==> src/rtl/ufm_page_sched.sv <==
// ufm_page_sched: two-requester byte reader over one resident UFM page.
// A miss flushes the page buffer and fetches 16 bytes before the read.
module ufm_page_sched #(
  parameter int TIMEOUT = 4096
) (
  input  logic        clk,
  input  logic        rst,
  input  logic [1:0]  req,
  input  logic [14:0] addr0,
  input  logic [14:0] addr1,
  output logic [1:0]  ack,
  output logic        err,
  output logic [7:0]  rdata,
  output logic        ufm_cmd_valid,
  output logic [10:0] ufm_cmd_page,
  input  logic        ufm_cmd_ready,
  input  logic        ufm_byte_valid,
  output logic        pb_flush,
  output logic [14:0] pb_addr,
  output logic        pb_read_en,
  input  logic        pb_rand_valid,
  input  logic [7:0]  pb_rand_data
);

  localparam int TW = (TIMEOUT > 4) ? $clog2(TIMEOUT) : 2;

  typedef enum logic [1:0] {
    IDLE,
    CMD,
    FILL,
    READ
  } state_t;

  state_t state;
  state_t state_nxt;

  logic [10:0]   tag_page;
  logic          tag_valid;
  logic          rr_ptr;
  logic          grant;
  logic [10:0]   lat_page;
  logic [3:0]    lat_off;
  logic [4:0]    fill_cnt;
  logic [TW-1:0] tmo_cnt;

  logic [1:0]    req_eff;
  logic          gnt_sel;
  logic [14:0]   sel_addr;
  logic          hit;
  logic [TW-1:0] tmo_inc;
  logic          tmo_hit;
  logic          fill_done;
  logic          cmd_go;
  logic          cmd_fire;
  logic [1:0]    ack_sel;

  // Arbitration, hit/timeout decode, next state and command outputs.
  always_comb begin
    // The requester being acked this cycle may still hold req; skip it.
    req_eff   = req & ~ack;
    gnt_sel   = (req_eff == 2'b11) ? rr_ptr : req_eff[1];
    sel_addr  = gnt_sel ? addr1 : addr0;
    hit       = tag_valid && (tag_page == sel_addr[14:4]);
    tmo_inc   = tmo_cnt + TW'(1);
    tmo_hit   = (tmo_inc == TW'(TIMEOUT - 1));
    fill_done = ufm_byte_valid && (fill_cnt == 5'd15);
    // The flush pulse gets its own cycle before the fetch command.
    cmd_go    = (state == CMD) && !pb_flush;
    cmd_fire  = cmd_go && ufm_cmd_ready;
    ack_sel   = {grant, ~grant};

    state_nxt = state;
    unique case (state)
      IDLE: begin
        if (|req_eff) state_nxt = hit ? READ : CMD;
      end
      CMD: begin
        if (cmd_fire)     state_nxt = FILL;
        else if (tmo_hit) state_nxt = IDLE;
      end
      FILL: begin
        if (fill_done)    state_nxt = READ;
        else if (tmo_hit) state_nxt = IDLE;
      end
      READ: begin
        if (pb_rand_valid) state_nxt = IDLE;
      end
      default: state_nxt = IDLE;
    endcase

    ufm_cmd_valid = cmd_go;
    ufm_cmd_page  = cmd_go ? lat_page : 11'd0;
    pb_read_en    = (state == READ);
    pb_addr       = pb_read_en ? {11'd0, lat_off} : 15'd0;
  end

  // State register.
  always_ff @(posedge clk) begin
    if (rst) state <= IDLE;
    else     state <= state_nxt;
  end

  // Tag, grant, counters and registered ack/err/rdata/flush pulses.
  always_ff @(posedge clk) begin
    if (rst) begin
      ack       <= 2'b00;
      err       <= 1'b0;
      rdata     <= 8'd0;
      pb_flush  <= 1'b0;
      tag_page  <= 11'd0;
      tag_valid <= 1'b0;
      rr_ptr    <= 1'b0;
      grant     <= 1'b0;
      lat_page  <= 11'd0;
      lat_off   <= 4'd0;
      fill_cnt  <= 5'd0;
      tmo_cnt   <= '0;
    end else begin
      ack      <= 2'b00;
      err      <= 1'b0;
      pb_flush <= 1'b0;
      unique case (state)
        IDLE: begin
          if (|req_eff) begin
            grant    <= gnt_sel;
            rr_ptr   <= ~gnt_sel;
            lat_page <= sel_addr[14:4];
            lat_off  <= sel_addr[3:0];
            if (!hit) begin
              pb_flush  <= 1'b1;
              tag_valid <= 1'b0;
              tmo_cnt   <= '0;
            end
          end
        end
        CMD: begin
          if (cmd_fire) begin
            fill_cnt <= 5'd0;
            tmo_cnt  <= '0;
          end else if (tmo_hit) begin
            ack       <= ack_sel;
            err       <= 1'b1;
            tag_valid <= 1'b0;
          end else begin
            tmo_cnt <= tmo_inc;
          end
        end
        FILL: begin
          if (ufm_byte_valid) fill_cnt <= fill_cnt + 5'd1;
          // A completing fill wins over a coincident timeout.
          if (fill_done) begin
            tag_page  <= lat_page;
            tag_valid <= 1'b1;
          end else if (tmo_hit) begin
            ack       <= ack_sel;
            err       <= 1'b1;
            tag_valid <= 1'b0;
          end else begin
            tmo_cnt <= tmo_inc;
          end
        end
        READ: begin
          if (pb_rand_valid) begin
            rdata <= pb_rand_data;
            ack   <= ack_sel;
          end
        end
        default: ;
      endcase
    end
  end

endmodule

==> config.mk <==
export PLATFORM = ihp-sg13g2
export DESIGN_NAME = ufm_page_sched
export DESIGN_NICKNAME = d
export VERILOG_FILES = /design/src/rtl/ufm_page_sched.sv
export SDC_FILE = /design/constraint.sdc
export NUM_CORES = 1
export LEC_CHECK = 0
export ABC_AREA = 0
export BUFFER_PORTS_ARGS = -buffer_cell sg13g2_buf_2
export CORE_UTILIZATION = 50
export CTS_BUF_LIST = sg13g2_buf_4 sg13g2_buf_8
export DETAILED_ROUTE_END_ITERATION = 10
export GPL_ROUTABILITY_DRIVEN = 0
export GPL_TIMING_DRIVEN = 1
export PLACE_DENSITY = 0.76
export SYNTH_ARGS = -nofsm -noshare
export SYNTH_HDL_FRONTEND = slang
export SYNTH_SLANG_ARGS = --single-unit
==> constraint.sdc <==
create_clock -name clk -period 2.6 [get_ports clk]
set_clock_uncertainty 0.2 [all_clocks]
set_input_delay 0.52 -clock clk [delete_from_list [all_inputs] [get_ports clk]]
set_output_delay 0.52 -clock clk [all_outputs]
set_load 0.05 [all_outputs]
==> metrics.md, run 1 <==
| Metric | Value |
|---|---|
| Status | `finished, violations left` |
| Failing checks | `max-fanout violations` |
| Inserted Diodes | `0` |
| Slowest-stage cell, CP | `dfrbpq_1` |
| Vias in the first global route | `3,147` |
| Root Buffer | `buf_4` |
| Post_cts resized | `0` |
| Largest net degree at the start of global routing | `17` |
| CP peak stage delay | `210 ps` |
| Cell-internal power | `1850 µW` |
| Yosys top cell by area | `dfrbpq_1` |
| Logic pwr share | `11.1%` |
| Worst-skew pair later-pin latency | `330 ps` |
| Syn. warnings | `1` |
| Tcrit/Tclk final | `84.3%` |
| Syn_area_per_cell | `15.2 µm²` |
| Detail Placement HPWL | `10.0 mm` |
| Port Buffer Count | `73` |
| Post-Syn Instances | `396` |
| Area after DPL | `7110 µm²` |
| Final WL | `12.3 mm` |
| Fillers | `600` |
| Initial DRC count | `180` |
| Die span in x | `145 µm` |
| Post-route ant nets | `0` |
| Pins over their fanout limit | `1` |
| Crit path buf inv count | `2` |
| Setup TNS | `0 ps` |
| Final Cell Area | `7530 µm²` |
| Max Buffers Root-to-Sink | `2` |
| R2R Setup Slk | `410 ps` |
| Hold crit path type | `register to register` |
| Hold-fix buffers at CTS | `0` |
| Slew Limit Fails | `0` |
| Initial antenna violation count | `0` |
| First-pass GRT wire length | `19.8 mm` |
| DRC | `0` |
| Reg clk slew, reported paths | `30 ps` |
| H-Tree Depth | `4` |
| Synth Register Bits | `60` |
| Worst reg2reg endpoint | `tmo_cnt[9]` |
| Number of max-cap violations | `0` |
| Die span in y | `145 µm` |
| Clock Sinks | `60` |
| Endpoints failing hold | `0` |
| Inst Count DP | `533` |
| Largest cells by area after synthesis | `dfrbpq_1 49%, a21oi_1 7.7%, nand2_1 7.2%` |
| Setup Fix Bufs, Post-CTS | `0` |
| Grt ovf | `0` |
| Row cnt | `28` |
| Hold_ws | `85.1 ps` |
| IO Pins | `85` |
| Clock power share | `31.7%` |
| Yosys cell types | `32` |
| Hold path endpoint | `ack[0]` |
| Total GRT Usage | `8.25%` |
| Via count | `3,014` |
| Endpoints failing setup | `0` |
| RSZ-0062 raised after global routing | `false` |
| Worst Path Max Fanout | `8` |
| DR pass1 iterations | `4` |
| CP arrival | `2160 ps` |
| Share of cells above drive strength 1 | `19.1%` |
| Required time worst endpoint | `2570 ps` |
| Initial Util | `52.1%` |
| Worst-case vdd ir drop | `0.00378 V` |
| Crit. End Element | `register` |
| Core Region | `11,500 µm²` |
| Hold path cells | `1` |
| Critical path launch point type | `register` |
| Reg2reg path depth | `9` |
| DIE AREA | `20,900 µm²` |
| Pwr dens | `305 nW/µm²` |
| Top delay family on crit path | `simple AND/OR/NAND/NOR gates` |
| Synth-to-layout area growth | `25.3%` |
| Least-Margin Pin Slew | `328 ps` |
| Wire length per cell | `22.1 µm` |
| Non-Filler Instances | `554` |
| CP cell instances | `nand2b_1 -> a21oi_2 -> buf_2 -> mux2_2 -> xor2_1 -> nor4_2 -> nand4_1 -> buf_1 -> a221oi_1` |
| Worst Setup Path Type | `register to register` |
| Area share of the largest cell type after synthesis | `48.9%` |
| Rel. slew slack | `86.9%` |
| F_max | `0.456 GHz` |
| Pleak | `0.287 µW` |
| # Taps | `0` |
| R2r startpoint | `ack[1]` |
| Netlist area before placement | `6010 µm²` |
| CTS tree | `built` |
| DR vias/cell | `5.44` |
| Final #Nets | `597` |
| CTS Buf Count | `17` |
| Sw frac | `19.3%` |
| Hold_sp | `grant` |
| Net switching power | `443 µW` |
| Post-layout min period | `2190 ps` |
| Seq pwr share | `57.3%` |
| Sequential area share after synthesis | `48.9%` |
-- cell families (layout without fill, tap and decap cells) --
family                    Yosys count  after routing  share of synthesized area (%)
other                               2             71                          0.242
DFF                                60             60                           48.9
buffers and inverters              47            136                           5.59
and+or+nand+nor                   188            188                           26.2
xor gates and xnor gates           11             11                           2.66
muxes                              11             11                           3.65
AOI/OAI and AO/OA                  77             77                           12.7
-- registers in the layout, indices dropped and copies added (netlist names) --
name,cells
lat_off,4
state,2
pb_flush,1
tmo_cnt,12
tag_valid,1
err,1
rdata,8
grant,1
fill_cnt,5
tag_page,11
ack,2
rr_ptr,1
lat_page,11
-- power by group through the flow --
| stage | sequential [µW] | combinational (µW) | clock [µW] |
|---|---|---|---|
| after floorplan | 1330 | 178 | 0 |
| after global placement | 1330 | 246 | 0 |
| after detailed placement | 1330 | 251 | 0 |
| after CTS | 1310 | 252 | 741 |
| after global routing | 1320 | 279 | 781 |
| final | 1310 | 254 | 728 |
-- per-layer routing --
metal | routed length [µm] | GRT usage [%] | vias to the layer above | part of all wire (%)
Metal3 | 5130 | 12.2 | 77 | 42
Metal1 | - | - | 1611 | -
Metal4 | 363 | 0.0218 | 6 | 3.0
Metal2 | 6730 | 22.0 | 1320 | 55
Metal5 | 42 | 0 | - | 0.34
-- worst max-delay path by stage --
| stage | end | slack, ps | start | cells after the start |
|---|---|---|---|---|
| after CTS | tmo_cnt[10] | 400 | ack[1] | 9 |
| after detailed placement | tmo_cnt[10] | 90 | req[1] | 10 |
| after global placement | tmo_cnt[10] | 210 | req[1] | 10 |
| after global routing | tmo_cnt[10] | 250 | ack[1] | 9 |
| after floorplan | tmo_cnt[10] | 430 | req[1] | 9 |
| final | tmo_cnt[9] | 410 | ack[1] | 9 |
-- Yosys cell counts --
master     n
buf_4      1
and2_1    19
o21ai_1   11
a21oi_1   51
nor4_1     1
or2_1      4
xnor2_1    3
nor3_1    18
nor2_1    53
mux2_2    11
and3_1     2
nand3_1    6
a21oi_2    1
buf_1     29
and4_1     4
nand3b_1   1
nand2b_1   8
nor2b_2    1
or3_1      1
inv_1     16
xor2_1     8
a221oi_1   9
buf_8      1
dfrbpq_1  60
nand4_1    4
nand2_1   60
nor2b_1    4
nor4_2     2
tielo      1
a22oi_1    3
a21o_1     2
tiehi      1
-- cell usage in the layout (no fill, tap or decap), types with 3 or more instances in the layout --
cell type	Yosys	final
xnor2_1	3	3
nor2_1	53	53
buf_1	29	25
a22oi_1	3	3
tielo	1	11
buf_8	1	16
and2_1	19	19
tiehi	1	60
xor2_1	8	8
nor2b_1	4	4
a21oi_1	51	51
nand3_1	6	6
dfrbpq_1	60	60
o21ai_1	11	11
mux2_2	11	11
buf_2	0	74
and4_1	4	4
nand4_1	4	4
or2_1	4	4
a221oi_1	9	9
nand2_1	60	60
inv_1	16	20
nand2b_1	8	8
nor3_1	18	18
-- area by class of cell --
type                    instances  area (µm²)  area share [%]
flip-flops and latches         60        2940            39.0
multi-input cells             287        2720            36.1
repair buffers                 99         853            11.3
tie cells                      71         515            6.85
clock buffers                  17         392            5.21
inverters                      16        87.1            1.16
clock inverters                 4        21.8           0.289
-- per-stage QoR --
| step | total power, µW | setup WS, ps | util (%) |
|---|---|---|---|
| after floorplan | 1500 | 429 | - |
| after global placement | 1570 | 206 | 61.7 |
| after detailed placement | 1580 | 85.8 | 61.7 |
| after CTS | 2310 | 403 | 65.3 |
| after global routing | 2380 | 250 | 65.3 |
| final | 2300 | 409 | 65.3 |
Note: power is estimated with default switching activity, not from simulation.
==> run 2: changes to the inputs <==
==> constraint.sdc (replaced) <==
create_clock -name clk -period 2.1 [get_ports clk]
set_clock_uncertainty 0.2 [all_clocks]
set_input_delay 0.42 -clock clk [delete_from_list [all_inputs] [get_ports clk]]
set_output_delay 0.42 -clock clk [all_outputs]
set_load 0.05 [all_outputs]
==> run 2 against run 1 <==
Effect of this change:
- combinational power up 27%
- first-iteration DRC count up 22%
- the flow still finishes with violations (max-fanout violations)
- register-to-register slack worse by 240 ps
- non-clock buffer count up 9
- via count up 1.4%
- wire length up 2.6%
- sequential share of layout area down 0.46 points
- power up 24%
- hold slack worse by 23 ps
- critical path type is now register to output port
- clock power up 25%
- die area unchanged
==> metrics.md, run 2 (synthesis gave the netlist of run 1 again) <==
| Metric | Value |
|---|---|
| CP arrival | `1390 ps` |
| Hold crit path type | `input port to register` |
| Post-route ant nets | `0` |
| Final Cell Area | `7620 µm²` |
| Row cnt | `28` |
| First-pass GRT wire length | `20.0 mm` |
| Clock Sinks | `60` |
| Synth-to-layout area growth | `26.8%` |
| Share of cells above drive strength 1 | `19.2%` |
| CP peak stage delay | `250 ps` |
| Slowest-stage cell, CP | `dfrbpq_1` |
| Biggest regs | `tmo_cnt x12, lat_page x11, tag_page x11` |
| Initial DRC count | `220` |
| Largest net degree at the start of global routing | `17` |
| # Taps | `0` |
| Hold_ws | `62.2 ps` |
| Wire length per cell | `22.4 µm` |
| CTS Buf Count | `17` |
| Worst-skew pair later-pin latency | `330 ps` |
| Initial antenna violation count | `0` |
| Worst Setup Path Type | `register to output port` |
| Least-Margin Pin Slew | `415 ps` |
| Max Buffers Root-to-Sink | `2` |
| Core Region | `11,500 µm²` |
| Layout Utilization | `66.1%` |
| Via count | `3,055` |
| Crit. End Element | `output port` |
| Setup Fix Bufs, Post-CTS | `0` |
| Final #Nets | `606` |
| Endpoints failing setup | `0` |
| Rel. slew slack | `83.4%` |
| DR pass1 iterations | `4` |
| Root Buffer | `buf_4` |
| Vias in the first global route | `3,170` |
| Largest register FFs | `12` |
| Required time worst endpoint | `1480 ps` |
| Area after DPL | `7200 µm²` |
| CP cell instances | `nand2b_1 -> nor2_2 -> buf_1 -> and2_1 -> buf_2` |
| Post-layout min period | `2010 ps` |
| Worst slack, placed | `-86.6 ps` |
| Die span in x | `145 µm` |
| Failing checks | `max-fanout violations` |
| Non-Filler Instances | `563` |
| Status | `finished, violations left` |
| IO Pins | `85` |
| Endpoints failing hold | `0` |
| Port Buffer Count | `73` |
| Inst Count DP | `542` |
| Pwr dens | `375 nW/µm²` |
| Biggest register | `tmo_cnt` |
| DR vias/cell | `5.43` |
| Final worst slack | `94.0 ps` |
| Detail Placement HPWL | `10.0 mm` |
| Most frequent cells in the layout | `73 x buf_2, 60 x nand2_1, 60 x dfrbpq_1, 60 x tiehi, 52 x nor2_1` |
| Final WL | `12.6 mm` |
| Number of max-cap violations | `0` |
| DRC | `0` |
| Die span in y | `145 µm` |
| F_max | `0.499 GHz` |
| Commonest non-fill, non-tap cell in the layout | `buf_2` |
| Worst-case vdd ir drop | `0.00455 V` |
| Pleak | `0.282 µW` |
| Grt ovf | `0` |
| Inserted Diodes | `0` |
| DIE AREA | `20,900 µm²` |
| Critical path launch point type | `register` |
| CTS tree | `built` |
| Tcrit/Tclk final | `95.5%` |
| Initial Util | `52.1%` |
| Worst Path Max Fanout | `8` |
| Total GRT Usage | `8.36%` |
| H-Tree Depth | `4` |
| Slew Limit Fails | `0` |
| Reg clk slew, reported paths | `30 ps` |
| Pins over their fanout limit | `1` |
## run 2: cell types whose count changed in the layout (fill, tap and decap cells not counted), sizes merged
cell	change
buf	+9
## run 2: cell type report
type                    count  area, µm²
flip-flops and latches     60       2940
tie cells                  71        515
clock buffers              17        392
fillers                   591       3910
clock inverters             4       21.8
inverters                  16       87.1
repair buffers            108        940
multi-input cells         287       2720
## run 2: metrics by stage
stage / TNS (ps) / total power [µW]
2_1_floorplan: 0 / 1860
3_3_place_gp: 0 / 1950
3_5_place_dp: -621 / 1960
4_1_cts: 0 / 2870
5_1_grt: -20.6 / 2960
6_report: 0 / 2860
## run 2: per-layer routing
layer	vias up	GRT usage (%)	wire length, µm
Metal5	-	0	0
Metal1	1627	-	-
Metal4	0	0	343
Metal3	69	13.0	5390
Metal2	1359	21.4	6860
## run 2: power by group
part | switching [µW] | internal, µW | total (µW)
combinational | 205 | 117 | 322
clock | 329 | 578 | 907
sequential | 23.5 | 1600 | 1630
## run 2: worst max-delay path, delay by kind of cell (launching register included)
kind                   cells  cell delay, ps
buffers and inverters      2             340
AND/OR/NAND/NOR            3             460
flip-flops                 1             250
## run 2: timing repair
| action | in CTS | in global routing |
|---|---|---|
| hold endpoints to repair | 0 | 0 |
| gates resized for setup | 0 | 1 |
| hold buffers | 0 | 0 |
| endpoints found under the setup margin | 0 | 12 |
## run 2: path summary, 6_finish.rpt
kind                        start         endpoint  slack [ps]  cells past startpoint
setup reg to reg           ack[1]       tmo_cnt[7]         170                      9
hold reg to reg          rdata[0]         rdata[0]         100                      2
setup / recovery         state[0]  ufm_cmd_page[6]          90                      5
hold / removal    pb_rand_data[1]         rdata[1]          60                      3
==> run 3: changes to the inputs <==
==> constraint.sdc (replaced) <==
create_clock -name clk -period 2.05 [get_ports clk]
set_clock_uncertainty 0.2 [all_clocks]
set_input_delay 0.41 -clock clk [delete_from_list [all_inputs] [get_ports clk]]
set_output_delay 0.41 -clock clk [all_outputs]
set_load 0.05 [all_outputs]
==> run 3 against run 2 <==
Effect of this change:
- the run still ends with max-fanout violations unresolved
- non-clock buffer count grew 1
- via count grew 1.4%
- sequential share of layout area is essentially flat
- first-iteration DRC count shrank 22%
- core utilization is essentially flat
- critical path type unchanged
- critical endpoint is now ufm_cmd_page[10]
- largest power group unchanged
- highest routed layer is now Metal5
==> metrics.md, run 3 (synthesis gave the netlist of run 1 again) <==
| Metric | Value |
|---|---|
| # Taps | `0` |
| Worst Path Max Fanout | `7` |
| Root Buffer | `buf_4` |
| Core Region | `11,500 µm²` |
| Pwr dens | `384 nW/µm²` |
| Worst-skew pair later-pin latency | `330 ps` |
| Endpoints failing hold | `0` |
| Inst Count DP | `542` |
| Biggest regs | `tmo_cnt x12, lat_page x11, tag_page x11` |
| Reg2reg path depth | `9` |
| Number of max-cap violations | `0` |
| Final #Nets | `607` |
| Max Buffers Root-to-Sink | `2` |
| Worst Setup Path Type | `register to output port` |
| Multi-input gate area | `2720 µm²` |
| Rel. slew slack | `84.9%` |
| Most frequent cells in the layout | `73 x buf_2, 60 x nand2_1, 60 x dfrbpq_1, 60 x tiehi, 53 x nor2_1` |
| Wire length per cell | `22.4 µm` |
| Total GRT Usage | `8.43%` |
| Biggest register | `tmo_cnt` |
| Largest register FFs | `12` |
| Post-route ant nets | `0` |
| DR pass1 iterations | `4` |
| Commonest non-fill, non-tap cell in the layout | `buf_2` |
| Post_cts resized | `0` |
| Detail Placement HPWL | `10.2 mm` |
| DRC | `0` |
| Endpoints failing setup | `0` |
| CTS tree | `built` |
| Slew Limit Fails | `0` |
| Inserted Diodes | `0` |
| DR vias/cell | `5.49` |
| First-pass GRT wire length | `19.9 mm` |
| Post-layout min period | `1960 ps` |
| Vias in the first global route | `3,137` |
| Initial DRC count | `171` |
| Pleak | `0.274 µW` |
| DIE AREA | `20,900 µm²` |
| Hold path cells | `3` |
| Final Cell Area | `7620 µm²` |
| Non-Filler Instances | `564` |
| Synth-to-layout area growth | `26.8%` |
| Least-Margin Pin Slew | `378 ps` |
| Critical path launch point type | `register` |
| Tcrit/Tclk final | `95.5%` |
| CP arrival | `1350 ps` |
| Grt ovf | `0` |
| Storage cell area | `2940 µm²` |
| Row cnt | `28` |
| Largest net degree at the start of global routing | `17` |
| CTS Buf Count | `17` |
| DR WL Metal3 | `5.60 mm` |
| Hold crit path type | `input port to register` |
| Clock Sinks | `60` |
| Die span in x | `145 µm` |
| Required time worst endpoint | `1440 ps` |
| Crit. End Element | `output port` |
| Port Buffer Count | `73` |
| Metal2 wire length | `6.62 mm` |
| Worst-case vdd ir drop | `0.00365 V` |
| Reg clk slew, reported paths | `30 ps` |
| Metal4 WL post-DR | `412 µm` |
| Total Power | `2930 µW` |
| Hold_ws | `46.3 ps` |
| Failing checks | `max-fanout violations` |
| Area after DPL | `7200 µm²` |
| Die span in y | `145 µm` |
| Pins over their fanout limit | `1` |
| Setup TNS | `0 ps` |
| Fillers | `640` |
| Initial antenna violation count | `0` |
| Final WL | `12.6 mm` |
| H-Tree Depth | `4` |
| Initial Util | `52.1%` |
| Share of cells above drive strength 1 | `19.0%` |
| Via count | `3,099` |
| IO Pins | `85` |
| F_max | `0.511 GHz` |
| Status | `finished, violations left` |
| RSZ-0062 raised after global routing | `true` |
run 3: changes by cell type in the layout (fill, tap and decap cells not counted):
cell	before	now
buf_1	33	34
nor2_1	52	53
nor2_2	1	0
run 3: timing repair:
item	CTS	global route
setup buffers	0	1
endpoints found under the setup margin	0	7
hold buffers	0	0
run 3: per-layer routing:
metal   global-route usage [%]  vias up  share of wire [%]
Metal5                       0        -              0.016
Metal4                       0        2                3.3
Metal3                    13.2       98                 44
Metal2                    21.4     1373                 52
Metal1                       -     1626                  -
run 3: worst max-delay path: stages (launching register included):
cell and delay, ps:
dfrbpq_1 240, nand2b_1 150, nor2_1 130, buf_1 200
and2_1 140, buf_2 150
run 3: final timing paths:
kind / start / to / slack, ps
min reg2reg: grant / ack[0] / 70
max: state[0] / ufm_cmd_page[10] / 90
max reg2reg: ack[1] / tmo_cnt[10] / 130
min: pb_rand_data[7] / rdata[7] / 50
run 3: layout make-up:
type,instances,share of cell area (%)
timing repair buffer,109,12.4
tie,71,6.76
sequential,60,38.6
multi-input combinational,287,35.7
inverter,16,1.14
clock buffer,17,5.14
clock inverter,4,0.286
run 3: stage by stage:
step	setup slack, ps	utilization (%)
5_1_grt	-19.6	66.1
3_3_place_gp	-41.6	62.4
3_5_place_dp	-126	62.4
4_1_cts	84.4	66.0
2_1_floorplan	-4.47	-
6_report	92.2	66.1
run 3: report_power, final:
part,internal [µW],total [µW],switching (µW)
registers,1640,1670,23.4
logic,119,330,211
clock network,593,931,339
